[src/rtl/lfsr_req_arbiter_if.sv]
// Bundle of requester-side and generator-side signals around the shared LFSR arbiter.
// The slave modport is the arbiter's view; master is the surrounding logic's view.
interface lfsr_req_arbiter_if #(
    parameter int unsigned NREQ   = 4,
    parameter int unsigned DWIDTH = 8
);
    logic [NREQ-1:0]        req;
    logic [NREQ*DWIDTH-1:0] req_taps;
    logic [NREQ*DWIDTH-1:0] req_seq_num;
    logic [NREQ-1:0]        gnt;
    logic [NREQ-1:0]        rsp_valid;
    logic [DWIDTH-1:0]      rsp_data;
    logic                   rsp_err;
    logic                   gen_start;
    logic [DWIDTH-1:0]      gen_taps;
    logic [DWIDTH-1:0]      gen_seq_num;
    logic                   gen_busy;
    logic [DWIDTH-1:0]      gen_num;

    modport slave (
        input  req, req_taps, req_seq_num, gen_busy, gen_num,
        output gnt, rsp_valid, rsp_data, rsp_err, gen_start, gen_taps, gen_seq_num
    );

    modport master (
        output req, req_taps, req_seq_num, gen_busy, gen_num,
        input  gnt, rsp_valid, rsp_data, rsp_err, gen_start, gen_taps, gen_seq_num
    );
endinterface

[src/rtl/lfsr_req_arbiter.sv]
// Round-robin arbiter sharing one LFSR generator between NREQ requesters:
// grant, launch, wait for the run, then return the result with a one-cycle pulse.
module lfsr_req_arbiter #(
    parameter int unsigned NREQ    = 4,
    parameter int unsigned DWIDTH  = 8,
    parameter int unsigned TIMEOUT = 16
) (
    input logic               wb_clk_i,
    input logic               wb_rst_i,
    lfsr_req_arbiter_if.slave bus
);
    localparam int unsigned PW = (NREQ > 1) ? $clog2(NREQ) : 1;
    localparam int unsigned TW = $clog2(TIMEOUT + 1);

    typedef enum logic [2:0] {
        IDLE,
        LAUNCH,
        WAIT_BUSY,
        WAIT_DONE,
        RESP
    } state_t;

    state_t            state_q, state_d;
    logic [PW-1:0]     ptr_q, win_q, win_d;
    logic [TW-1:0]     timer_q;
    logic [NREQ-1:0]   gnt_q;
    logic [DWIDTH-1:0] taps_q, seq_q, data_q;
    logic              err_q;
    logic              found;
    logic              launch;
    logic              timeout_hit;
    int unsigned       idx;

    // Rotating priority scan starting at ptr_q
    always_comb begin
        win_d = ptr_q;
        found = 1'b0;
        idx   = 0;
        for (int unsigned i = 0; i < NREQ; i++) begin
            idx = (32'(ptr_q) + i) % NREQ;
            if (!found && bus.req[PW'(idx)]) begin
                found = 1'b1;
                win_d = PW'(idx);
            end
        end
    end

    assign launch = found && !bus.gen_busy;
    // Comparing against TIMEOUT-2 makes the pulse land TIMEOUT cycles after gen_start
    assign timeout_hit = (timer_q == TW'(TIMEOUT - 2));

    always_ff @(posedge wb_clk_i) begin
        if (wb_rst_i) begin
            state_q <= IDLE;
        end else begin
            state_q <= state_d;
        end
    end

    always_comb begin
        state_d = state_q;
        unique case (state_q)
            IDLE:      if (launch) state_d = LAUNCH;
            LAUNCH:    state_d = WAIT_BUSY;
            WAIT_BUSY: begin
                if (bus.gen_busy) begin
                    state_d = WAIT_DONE;
                end else if (timeout_hit) begin
                    state_d = RESP;
                end
            end
            WAIT_DONE: if (!bus.gen_busy) state_d = RESP;
            RESP:      state_d = IDLE;
            default:   state_d = IDLE;
        endcase
    end

    always_ff @(posedge wb_clk_i) begin
        if (wb_rst_i) begin
            ptr_q   <= '0;
            win_q   <= '0;
            timer_q <= '0;
            gnt_q   <= '0;
            taps_q  <= '0;
            seq_q   <= '0;
            data_q  <= '0;
            err_q   <= 1'b0;
        end else begin
            unique case (state_q)
                IDLE: begin
                    if (launch) begin
                        win_q  <= win_d;
                        gnt_q  <= NREQ'(1) << win_d;
                        taps_q <= bus.req_taps[win_d*DWIDTH +: DWIDTH];
                        seq_q  <= bus.req_seq_num[win_d*DWIDTH +: DWIDTH];
                    end
                end
                LAUNCH: timer_q <= '0;
                WAIT_BUSY: begin
                    if (!bus.gen_busy) begin
                        timer_q <= timer_q + 1'b1;
                        if (timeout_hit) begin
                            data_q <= '0;
                            err_q  <= 1'b1;
                        end
                    end
                end
                WAIT_DONE: begin
                    if (!bus.gen_busy) begin
                        data_q <= bus.gen_num;
                        err_q  <= 1'b0;
                    end
                end
                RESP: begin
                    gnt_q <= '0;
                    ptr_q <= (win_q == PW'(NREQ - 1)) ? '0 : win_q + 1'b1;
                end
                default: ;
            endcase
        end
    end

    always_comb begin
        bus.gnt         = gnt_q;
        bus.rsp_valid   = (state_q == RESP) ? gnt_q : '0;
        bus.rsp_data    = data_q;
        bus.rsp_err     = err_q;
        bus.gen_start   = (state_q == LAUNCH);
        bus.gen_taps    = taps_q;
        bus.gen_seq_num = seq_q;
    end
endmodule

[src/flat_wrapper.sv]
// flat-port wrapper written by rule: the top's interface ports become plain ports
module lfsr_req_arbiter_flat 
#(
    parameter int unsigned NREQ    = 4,
    parameter int unsigned DWIDTH  = 8,
    parameter int unsigned TIMEOUT = 16
)
  (wb_clk_i, wb_rst_i, bus_req, bus_req_taps, bus_req_seq_num, bus_gen_busy, bus_gen_num, bus_gnt, bus_rsp_valid, bus_rsp_data, bus_rsp_err, bus_gen_start, bus_gen_taps, bus_gen_seq_num);
  lfsr_req_arbiter_if #(.NREQ(NREQ), .DWIDTH(DWIDTH)) bus_i ();
  input logic wb_clk_i;
  input logic wb_rst_i;
  input wire logic [$bits(bus_i.req)-1:0] bus_req;
  input wire logic [$bits(bus_i.req_taps)-1:0] bus_req_taps;
  input wire logic [$bits(bus_i.req_seq_num)-1:0] bus_req_seq_num;
  input wire logic [$bits(bus_i.gen_busy)-1:0] bus_gen_busy;
  input wire logic [$bits(bus_i.gen_num)-1:0] bus_gen_num;
  output wire logic [$bits(bus_i.gnt)-1:0] bus_gnt;
  output wire logic [$bits(bus_i.rsp_valid)-1:0] bus_rsp_valid;
  output wire logic [$bits(bus_i.rsp_data)-1:0] bus_rsp_data;
  output wire logic [$bits(bus_i.rsp_err)-1:0] bus_rsp_err;
  output wire logic [$bits(bus_i.gen_start)-1:0] bus_gen_start;
  output wire logic [$bits(bus_i.gen_taps)-1:0] bus_gen_taps;
  output wire logic [$bits(bus_i.gen_seq_num)-1:0] bus_gen_seq_num;
  assign bus_i.req = bus_req;
  assign bus_i.req_taps = bus_req_taps;
  assign bus_i.req_seq_num = bus_req_seq_num;
  assign bus_i.gen_busy = bus_gen_busy;
  assign bus_i.gen_num = bus_gen_num;
  assign bus_gnt = bus_i.gnt;
  assign bus_rsp_valid = bus_i.rsp_valid;
  assign bus_rsp_data = bus_i.rsp_data;
  assign bus_rsp_err = bus_i.rsp_err;
  assign bus_gen_start = bus_i.gen_start;
  assign bus_gen_taps = bus_i.gen_taps;
  assign bus_gen_seq_num = bus_i.gen_seq_num;
  lfsr_req_arbiter #(.NREQ(NREQ), .DWIDTH(DWIDTH), .TIMEOUT(TIMEOUT)) u_core (.wb_clk_i(wb_clk_i), .wb_rst_i(wb_rst_i), .bus(bus_i));
endmodule
[config.mk]
export PLATFORM = asap7
export DESIGN_NAME = lfsr_req_arbiter_flat
export DESIGN_NICKNAME = d
export VERILOG_FILES = /design/src/rtl/lfsr_req_arbiter_if.sv /design/src/rtl/lfsr_req_arbiter.sv /design/src/flat_wrapper.sv
export SDC_FILE = /design/constraint.sdc
export NUM_CORES = 1
export LEC_CHECK = 0
export BUFFER_PORTS_ARGS = -buffer_cell BUFx4_ASAP7_75t_R
export CORE_UTILIZATION = 25
export CORNER = TC
export DETAILED_ROUTE_END_ITERATION = 10
export PLACE_DENSITY = 0.49
export RECOVER_POWER = 25
export SLEW_MARGIN = 20
export SYNTH_ARGS = -nofsm -noshare
export SYNTH_HDL_FRONTEND = slang
export SYNTH_SLANG_ARGS = --single-unit
[constraint.sdc]
# times in ps, capacitances in fF
create_clock -name wb_clk_i -period 345 [get_ports wb_clk_i]
set_clock_uncertainty 15 [all_clocks]
set_input_delay 69 -clock wb_clk_i [delete_from_list [all_inputs] [get_ports wb_clk_i]]
set_output_delay 69 -clock wb_clk_i [all_outputs]
set_load 2 [all_outputs]
[asap7_excerpts/config.mk]
# From asap7/config.mk (excerpt)
# The design's config.mk overrides what is set with ?=.
export DONT_USE_CELLS          = *x1p*_ASAP7* *xp*_ASAP7*
export DONT_USE_CELLS          += SDF* ICG*
export PLACE_DENSITY ?= 0.60
export MIN_ROUTING_LAYER       ?= M2
export MIN_CLK_ROUTING_LAYER   ?= M4
export MAX_ROUTING_LAYER       ?= M7
[asap7_excerpts/tech.lef]
# From asap7/lef/asap7_tech_1x_201209.lef (excerpt)
LAYER M1
  TYPE ROUTING ;
  DIRECTION VERTICAL ;
  PITCH 0.036 ;
  WIDTH 0.018 ;
END M1
LAYER M2
  TYPE ROUTING ;
  DIRECTION HORIZONTAL ;
  WIDTH 0.018 ;
  PITCH 0.045 0.036 ;
END M2
LAYER M3
  TYPE ROUTING ;
  DIRECTION VERTICAL ;
  PITCH 0.036 ;
  WIDTH 0.018 ;
END M3
LAYER M4
  TYPE ROUTING ;
  DIRECTION HORIZONTAL ;
  PITCH 0.048 ;
  WIDTH 0.024 ;
END M4
LAYER M5
  TYPE ROUTING ;
  DIRECTION VERTICAL ;
  PITCH 0.048 ;
  WIDTH 0.024 ;
END M5
LAYER M6
  TYPE ROUTING ;
  DIRECTION HORIZONTAL ;
  PITCH 0.064 ;
  WIDTH 0.032 ;
END M6
LAYER M7
  TYPE ROUTING ;
  DIRECTION VERTICAL ;
  PITCH 0.064 ;
  WIDTH 0.032 ;
  TYPE ROUTING ;
  DIRECTION VERTICAL ;
END M7
# From asap7/lef/asap7sc7p5t_28_R_1x_220121a.lef (excerpt)
SITE asap7sc7p5t
  CLASS CORE ;
  SIZE 0.054 BY 0.270 ;
END asap7sc7p5t
[asap7_excerpts/setRC.tcl]
# From asap7/setRC.tcl (excerpt)
# kohm/um and fF/um, for estimates until the routed wires are extracted.
set_layer_rc -layer M2 -resistance 4.62311E-02 -capacitance 1.84542E-01
set_layer_rc -layer M3 -resistance 3.63251E-02 -capacitance 1.53955E-01
set_layer_rc -layer M4 -resistance 2.03083E-02 -capacitance 1.89434E-01
set_layer_rc -layer M5 -resistance 1.93005E-02 -capacitance 1.71593E-01
set_layer_rc -layer M6 -resistance 1.18619E-02 -capacitance 1.76146E-01
set_layer_rc -layer M7 -resistance 1.25311E-02 -capacitance 1.47030E-01
set_wire_rc -signal -resistance 3.23151E-02 -capacitance 1.73323E-01
set_wire_rc -clock -resistance 5.13971E-02 -capacitance 1.44549E-01
[asap7_excerpts/cells.lib]
/* Parts of the Liberty data used for synthesis and timing (excerpt, values as in the source).
   Cells: for some kinds of gate, the type with the most instances after synthesis. Some cells of
   the worst setup path after layout are included. Delay tables are given for some arcs of that
   path. All files have the units and conditions of the first. Everything else is left out. */
/* asap7/lib/NLDM/asap7sc7p5t_INVBUF_RVT_TT_nldm_220122.lib.gz */
library (asap7sc7p5t_INVBUF_RVT_TT_nldm_211120) {
  delay_model : table_lookup;
  capacitive_load_unit (1,ff);
  leakage_power_unit : "1pW";
  time_unit : "1ps";
  voltage_unit : "1V";
  input_threshold_pct_fall : 50;
  input_threshold_pct_rise : 50;
  nom_temperature : 25;
  nom_voltage : 0.7;
  output_threshold_pct_fall : 50;
  output_threshold_pct_rise : 50;
  slew_lower_threshold_pct_fall : 10;
  slew_lower_threshold_pct_rise : 10;
  slew_upper_threshold_pct_fall : 90;
  slew_upper_threshold_pct_rise : 90;
  operating_conditions (PVT_0P7V_25C) {
    process : 1;
    temperature : 25;
    voltage : 0.7;
  }
  lu_table_template (delay_template_7x7_x1) {
    variable_1 : input_net_transition;
    variable_2 : total_output_net_capacitance;
  }
  cell (BUFx3_ASAP7_75t_R) {
    area : 0.08748;
    pin (Y) {
      direction : output;
      function : "A";
      max_capacitance : 92.16;
      timing () {
        related_pin : "A";
        timing_sense : positive_unate;
        timing_type : combinational;
        cell_fall (delay_template_7x7_x1) {
          index_1 ("5, 10, 20, 40, 80, 160, 320");
          index_2 ("1.44, 2.88, 5.76, 11.52, 23.04, 46.08, 92.16");
          values ( \
            "16.6395, 18.8667, 22.6254, 29.2754, 41.9648, 67.0208, 116.975", \
            "18.3329, 20.5664, 24.3236, 30.9962, 43.6936, 68.7655, 118.733", \
            "22.0225, 24.2364, 27.9728, 34.4761, 47.1618, 72.2073, 122.171", \
            "28.2286, 30.5576, 34.4179, 41.1153, 53.6814, 78.6843, 128.637", \
            "36.802, 39.3076, 43.3931, 50.3196, 63.009, 88.0221, 137.98", \
            "48.5232, 51.374, 55.7983, 62.9923, 75.8811, 100.929, 150.946", \
            "64.3952, 67.6884, 72.6856, 80.5673, 93.6845, 118.575, 168.232" \
          );
        }
      }
    }
    pin (A) {
      direction : input;
      capacitance : 0.62959;
      rise_capacitance : 0.62959;
      fall_capacitance : 0.629566;
    }
  }
  cell (INVx1_ASAP7_75t_R) {
    area : 0.04374;
    leakage_power () {
      value : 51.1588;
    }
    pin (Y) {
      direction : output;
      function : "!A";
      max_capacitance : 46.08;
    }
    pin (A) {
      direction : input;
      capacitance : 0.619928;
      rise_capacitance : 0.619928;
      fall_capacitance : 0.619647;
    }
  }
}
/* asap7/lib/NLDM/asap7sc7p5t_SEQ_RVT_TT_nldm_220123.lib */
library (asap7sc7p5t_SEQ_RVT_TT_nldm_220123) {
  lu_table_template (delay_template_7x7) {
    variable_1 : input_net_transition;
    variable_2 : total_output_net_capacitance;
  }
  cell (DFFHQNx1_ASAP7_75t_R) {
    area : 0.2916;
    leakage_power () {
      value : 229.737;
    }
    pin (QN) {
      direction : output;
      function : "IQN";
      max_capacitance : 46.08;
      timing () {
        related_pin : "CLK";
        timing_sense : non_unate;
        timing_type : rising_edge;
        cell_fall (delay_template_7x7) {
          index_1 ("5, 10, 20, 40, 80, 160, 320");
          index_2 ("0.72, 1.44, 2.88, 5.76, 11.52, 23.04, 46.08");
          values ( \
            "45.3965, 50.6291, 58.9449, 71.3712, 92.0028, 130.155, 205.035", \
            "47.1353, 52.3665, 60.6831, 73.1098, 93.7363, 131.906, 206.78", \
            "50.4067, 55.6394, 63.9543, 76.3841, 97.0178, 135.181, 210.049", \
            "56.0443, 61.2689, 69.5821, 82.014, 102.663, 140.816, 215.688", \
            "63.7522, 69.0054, 77.3232, 89.7627, 110.403, 148.556, 223.446", \
            "74.2208, 79.4393, 87.7537, 100.194, 120.85, 159.017, 233.905", \
            "88.24, 93.4425, 101.744, 114.199, 134.848, 173.039, 247.907" \
          );
        }
      }
    }
    pin (CLK) {
      direction : input;
      capacitance : 0.474736;
      rise_capacitance : 0.474467;
      fall_capacitance : 0.474736;
    }
    pin (D) {
      direction : input;
      capacitance : 0.558822;
      rise_capacitance : 0.558822;
      fall_capacitance : 0.555706;
    }
    ff (IQN,IQNN) {
      clocked_on : "CLK";
      next_state : "!D";
    }
  }
}
/* asap7/lib/NLDM/asap7sc7p5t_SIMPLE_RVT_TT_nldm_211120.lib.gz */
library (asap7sc7p5t_SIMPLE_RVT_TT_nldm_211120) {
  lu_table_template (delay_template_7x7_x1) {
    variable_1 : input_net_transition;
    variable_2 : total_output_net_capacitance;
  }
  cell (AND2x2_ASAP7_75t_R) {
    area : 0.08748;
    leakage_power () {
      value : 149.786;
    }
    pin (Y) {
      direction : output;
      function : "(A * B)";
      max_capacitance : 92.16;
    }
    pin (A) {
      direction : input;
      capacitance : 0.483326;
      rise_capacitance : 0.483326;
      fall_capacitance : 0.470103;
    }
    pin (B) {
      direction : input;
      capacitance : 0.526322;
      rise_capacitance : 0.526025;
      fall_capacitance : 0.526322;
    }
  }
  cell (AND3x1_ASAP7_75t_R) {
    area : 0.08748;
    pin (Y) {
      direction : output;
      function : "(A * B * C)";
      max_capacitance : 46.08;
      timing () {
        related_pin : "C";
        timing_sense : positive_unate;
        timing_type : combinational;
        cell_rise (delay_template_7x7_x1) {
          index_1 ("5, 10, 20, 40, 80, 160, 320");
          index_2 ("0.72, 1.44, 2.88, 5.76, 11.52, 23.04, 46.08");
          values ( \
            "23.3016, 27.0503, 33.5195, 45.324, 68.1895, 113.614, 204.341", \
            "24.2844, 28.0267, 34.4878, 46.3021, 69.1707, 114.61, 205.326", \
            "26.0358, 29.7683, 36.2138, 48.0218, 70.8849, 116.319, 207.043", \
            "28.9377, 32.7618, 39.3041, 51.1692, 74.0579, 119.489, 210.214", \
            "33.3822, 37.2865, 43.9505, 56.0574, 79.0223, 124.483, 215.224", \
            "39.6781, 43.7865, 50.6245, 62.7533, 85.8418, 131.498, 222.377", \
            "48.1156, 52.6303, 59.9047, 72.4038, 95.6326, 141.312, 232.267" \
          );
        }
      }
    }
    pin (A) {
      direction : input;
      capacitance : 0.589755;
      rise_capacitance : 0.589102;
      fall_capacitance : 0.589755;
    }
    pin (B) {
      direction : input;
      capacitance : 0.553015;
      rise_capacitance : 0.553015;
      fall_capacitance : 0.541101;
    }
    pin (C) {
      direction : input;
      capacitance : 0.55229;
      rise_capacitance : 0.55229;
      fall_capacitance : 0.539277;
    }
  }
}
* After elaboration in Yosys (flattened, before gate mapping)
Cells that the tools add are included.
** Storage, ports and cells
- Register bits after elaboration :: 41
- Input port bits :: 79
- Output and inout bits :: 34
- Logic and storage cells :: 83
** Operators by class
- $add $sub $neg :: 5
- $lt $le $gt $ge :: 4
- Equal/unequal tests :: 11
- Shift operators :: 3
- Mux-type cells :: 34
- Reduce and logical (&&, ||, !) cells :: 17
** Operator list (number)
- indexed part select 32 x 6 -> 8 bit :: 2
- two-way mux 8 bit :: 3
- case mux 8 bit (2 select lines) :: 1
- < comparator 2 x 3 -> 1 bit, second input constant :: 4
- two-way mux 3 bit :: 4
- case mux 3 bit (4 select lines) :: 1
- two-way mux 1 bit :: 11
- case mux 5 bit (2 select lines) :: 1
- binary-select mux 1 bit (select 2 bit) :: 4
- two-way mux 2 bit :: 4
- two-way mux 4 bit :: 2
- case mux 4 bit (2 select lines) :: 1
- equality test 3 x 2 -> 1 bit, second input constant :: 2
- AND reduction 2 bit :: 3
- nonzero test 2 bit :: 3
- adder 5 x 1 -> 5 bit, second input constant :: 1
- equality test 5 x 4 -> 1 bit, second input constant :: 1
- two-way mux 5 bit :: 1
- adder 2 x 1 -> 2 bit, second input constant :: 2
- adder 2 bit, second input constant :: 2
- logical AND 1 bit :: 4
- logical NOT 1 bit :: 4
- != test 2 x 1 -> 1 bit, second input constant :: 2
- != test 2 bit, second input constant :: 2
- other kinds (9) :: 9

* Depth between registers and ports, before layout
- Depth in word-level cells :: 15
- Mapped depth :: 7
- Depth with buffers taken out :: 6

* Least setup slack after synthesis
OpenSTA, ideal clock, no wires.
- Kind :: input-to-reg
- Start point :: input port bus_req[2]
- End point :: register u_core.seq_q[7] (netlist: u_core.bus.gen_seq_num[7])
- Setup time :: 20.4 ps
- Arrival time :: 256.4 ps
- Required time :: 309.6 ps
- Slack :: 53.2 ps
- Cell stages on the path :: 7
- Buffers on the path :: 1
- Path through :: OR2x2 -> AO32x1 -> AOI221x1 -> BUFx3 -> AND2x2 -> AO21x1 -> AO221x1
** On the way
- Longest elaborated chain between the ends :: 14
- Elaborated cells on any way between the ends :: 24
- Those cells by class :: 1 x shift; 15 x mux; 8 x reduce/logical
** RTL lines
- start: declaration :: RTL line flat_wrapper.sv:12 : input wire logic [$bits(bus_i.req)-1:0] bus_req;
- parallel branches: the longest is 14 deep, another holds binary-select mux 1 bit (select 2 bit)
- end signal: assignment :: RTL line lfsr_req_arbiter.sv:95 : seq_q <= bus.req_seq_num[win_d*DWIDTH +: DWIDTH];
- end: declaration :: RTL line lfsr_req_arbiter.sv:27 : logic [DWIDTH-1:0] taps_q, seq_q, data_q;
Several ways; the timed one is not identified. The select of a mux whose other input is x is not followed.
A chain may end at the register's enable or synchronous reset.

* Final worst setup path
- Start point :: register u_core.state_q[0]
- End point :: output port bus_gen_start
** On the way
- Longest elaborated chain between the ends :: 1
** RTL lines
- start: declaration :: RTL line lfsr_req_arbiter.sv:23 : state_t state_q, state_d;
- start signal: assignment :: RTL line lfsr_req_arbiter.sv:56 : state_q <= state_d;
- equality test 3 x 1 -> 1 bit :: RTL line lfsr_req_arbiter.sv:128 : bus.gen_start = (state_q == LAUNCH);
- end: declaration :: RTL line flat_wrapper.sv:21 : output wire logic [$bits(bus_i.gen_start)-1:0] bus_gen_start;
No other way between the ends.

* Cells and area after synthesis, for the excerpt's cell types
** Cells by type
- AND2x2 :: number 55, area 4.811 um^2
- DFFHQNx1 :: number 41, area 11.956 um^2
- INVx1 :: number 41, area 1.793 um^2
- AND3x1 :: number 7, area 0.612 um^2
- BUFx3 :: number 5, area 0.437 um^2
- types not in the excerpt (26) :: number 151, area 15.703 um^2
- all cells :: number 300, area 35.313 um^2

* Cell delays on the worst setup path of the routed design
Extracted parasitics: loads include the wires, and delays are computed at the effective capacitance, not at the whole load.
** Launch
- Kind :: reg-to-output
- Clock arrival at the launching flip-flop :: 56.7 ps
** Arc by arc
- DFFHQNx1 :: timing arc CLK->QN, edges rise->fall, wire delay to the input 0.0 ps, input slew 23.2 ps, output load 3.40 fF, cell delay 67.0 ps, output arrival 123.7 ps
- BUFx3 :: timing arc A->Y, edges fall->fall, wire delay to the input 0.1 ps, input slew 39.2 ps, output load 4.58 fF, cell delay 32.5 ps, output arrival 156.3 ps
- INVx1 :: timing arc A->Y, edges fall->rise, wire delay to the input 0.2 ps, input slew 16.2 ps, output load 2.96 fF, cell delay 20.0 ps, output arrival 176.4 ps
- AND3x1 :: timing arc C->Y, edges rise->rise, wire delay to the input 0.1 ps, input slew 30.0 ps, output load 2.69 fF, cell delay 36.7 ps, output arrival 213.2 ps
- BUFx4 :: timing arc A->Y, edges rise->rise, wire delay to the input 0.5 ps, input slew 30.5 ps, output load 2.10 fF, cell delay 31.4 ps, output arrival 245.1 ps
** At the end point
- Arrival time :: 245.3 ps
- Required time :: 261.0 ps
- Slack :: 15.7 ps

==> flow_summary_export.csv <==
group,metric,value,unit
status,status,"completed",
hold_path,min_path_type,"in -> reg",
synth,synth.top_cell.area_share,33.9,%
worst_setup_path,crit_path_start,"u_core.state_q[0]$_SDFFE_PP0P_",
run,maxCapViolations,0,
sta,finalSetupViolations,0,
sta,holdWs,29.3,ps
synth,synth_ff_type,"DFFHQNx1",
worst_setup_path,cpPeakStageDelay,67,ps
final_layout,layout_common_cells,"BUFx4 (117), AND2x2 (55), INVx1 (41)",
floorplan,die_w,13.9,um
global_routing,overflow,0,
worst_setup_path,arrival,245,ps
sta,min_period,329,ps
sta,fin_crit_sh,95.5,%
final_layout,fill_cells,690,
clock_tree,clkLatencyLatePin,57,ps
clock_tree,numCtsBuffers,5,
synth,synth_area_leaders,"DFFHQNx1 (34%), AND2x2 (14%), OA21x2 (7.5%)",
floorplan,coreArea,137,um2
clock_tree,holdBufCountCts,0,
clock_tree,cts_sinks,41,
synth,syn_avg_cell_area,0.118,um2
clock_tree,cts-root-buf,"BUFx4",
detailed_routing,drt_iter0_drc,87,
clock_tree,cts.path.max_buffers,2,
synth,synth_async_sr_flop_share,0,%
placed_design,placed_cell_area,48.8,um2
worst_setup_path,reg2reg_from,"u_core.ptr_q[1]$_SDFFE_PP0P_",
detailed_routing,drc,0,
final_layout,drive_gt1_share,54.3,%
power,power_density,7780,mW/mm2
final_layout,antenna_cells,0,
floorplan,die-area,193,um2
sta,fmax,3040,MHz
worst_setup_path,crit_buf_inv,3,
final_layout,final_common_cell,"BUFx4",
clock_tree,cts.htree.levels,2,
worst_setup_path,cp-start-kind,"register",
placed_design,gp_congestion,0.555,
floorplan,die_y,13.9,um
synth,yosysSeqAreaShare,33.9,%
sta,slew_headroom,67.4,%
global_routing,grt_max_degree,36,
worst_setup_path,path_cells,"BUFx3 -> INVx1 -> AND3x1 -> BUFx4",
synth,yosys_warnings,1,
placed_design,dp_hpwl,726,um
placed_design,dpl_worst_slack,16.0,ps
sta,hold_viol,0,
detailed_routing,drt-wirelength-per-cell,1.88,um
final_layout,syn2layout_area_growth,40.6,%
hold_path,min-delay-start,"wb_rst_i",
synth,ys_ff_latch,41,
final_layout,design_area,49.7,um2
placed_design,io_buffers,112,
sta,maxSlewViolCount,0,
global_routing,grt_use_total,5.92,%
worst_setup_path,required,261,ps
power,power.leakage,50.3,nW
synth,synth_area_leader_cell,"DFFHQNx1",
worst_setup_path,slowest_stage,"DFFHQNx1",
power,peakVddDrop,2450,uV
synth,ys_types,31,
sta,tightestPinTransition,104,ps
sta,finalSetupTns,0,ps
global_routing,grt_pass1_wl,1440,um
worst_setup_path,crit_type,"reg -> out",
clock_tree,cts_tree,"built",
floorplan,boundaryPins,113,
final_layout,final_nets,490,
worst_setup_path,cp_max_fo,6,
floorplan,rows,43,
detailed_routing,first_pass_iters,3,
detailed_routing,routed_via_density,5.93,
synth,synth_area,35.3,um2
detailed_routing,final_antenna_net_count,0,
global_routing,grt_pass1_vias,2877,
clock_tree,postCtsSetupRepairBufs,0,
hold_path,hold_depth,2,
sta,rsz0062_at_grt,"no",
power,total_power,0.387,mW
synth,synthCells,300,
floorplan,start_util,25.7,%
sta,timing.final.ws_setup,15.7,ps
detailed_routing,vias,2945,
synth,postSynthNetCount,379,
worst_setup_path,crit_cells,4,
clock_tree,clk_pin_slew,23,ps
worst_setup_path,reg2reg_depth,6,
detailed_routing,wl,933,um
worst_setup_path,end_kind,"output pin",
worst_setup_path,cpLargestDelayFamily,"buffers and inverters",
[kinds of logic after synthesis]
family | count (synthesis) | share of synthesized area, %
XOR/XNOR | 3 | 1.36
AND/OR/NAND/NOR | 117 | 29.8
flip-flops | 41 | 33.9
AO/OA/AOI/OAI | 80 | 25.6
buffers and inverters | 59 | 9.41
[synthesized netlist by cell type (2+ instances only)]
master / n
OAI22x1: 2
AO21x1: 22
AND3x1: 7
OA21x2: 26
AO32x1: 3
AO221x1: 16
DFFHQNx1: 41
INVx1: 41
NOR2x1: 20
OR2x2: 3
BUFx3: 5
AOI21x1: 3
AND2x2: 55
BUFx2: 11
OA211x2: 3
AND5x1: 2
OR4x1: 3
NAND2x1: 17
XOR2x2: 2
OR3x1: 6
BUFx6f: 2
[metrics by stage]
step / std cells / utilization [%]
floorplan: 300 / -
global placement: 490 / 35.6
detailed placement: 490 / 35.6
CTS: 497 / 36.1
global route: 497 / 36.2
finish: 497 / 36.2
[repair_timing]
action / CTS / global route
hold endpoints to repair: 0 / 0
resized for setup: 2 / 1
setup endpoints to repair: 4 / 1
[worst paths after layout]
kind	endpoint	slack, ps
max reg2reg	u_core.bus.gen_seq_num[0]$_SDFFE_PP0P_	46
max	bus_gen_start	16
min	u_core.timer_q[0]$_SDFFE_PP0P_	29
min reg2reg	u_core.state_q[1]$_SDFFE_PP0P_	44
[layout make-up]
type / count / area [um2] / area share, %
clock buffers: 7 / 0.700 / 1.41
inverters: 41 / 1.79 / 3.61
multi-input cells: 200 / 20.2 / 40.6
flip-flops and latches: 41 / 12.0 / 24.1
well taps: 86 / 2.51 / 5.05
repair buffers: 122 / 12.5 / 25.2
[routing by layer]
layer / wire (um) / global-route usage, %
M2: 375 / 12.8
M3: 403 / 10.7
M4: 66 / 2.13
M5: 86 / 3.53
M6: 0 / 0
M7: 0 / 0
[power by group]
group / switching (mW) / total (mW) / internal [mW]
Sequential: 0.00836 / 0.170 / 0.162
Combinational: 0.0586 / 0.137 / 0.0783
Clock: 0.0450 / 0.0795 / 0.0345
[registers in the layout, indices dropped and copies added, names as in the netlist]
name,flops
u_core.bus.rsp_err,1
u_core.bus.gnt,4
u_core.bus.gen_taps,8
u_core.state_q,3
u_core.timer_q,5
u_core.win_q,2
u_core.ptr_q,2
u_core.bus.gen_seq_num,8
u_core.bus.rsp_data,8
(Power assumes the default switching activity.)
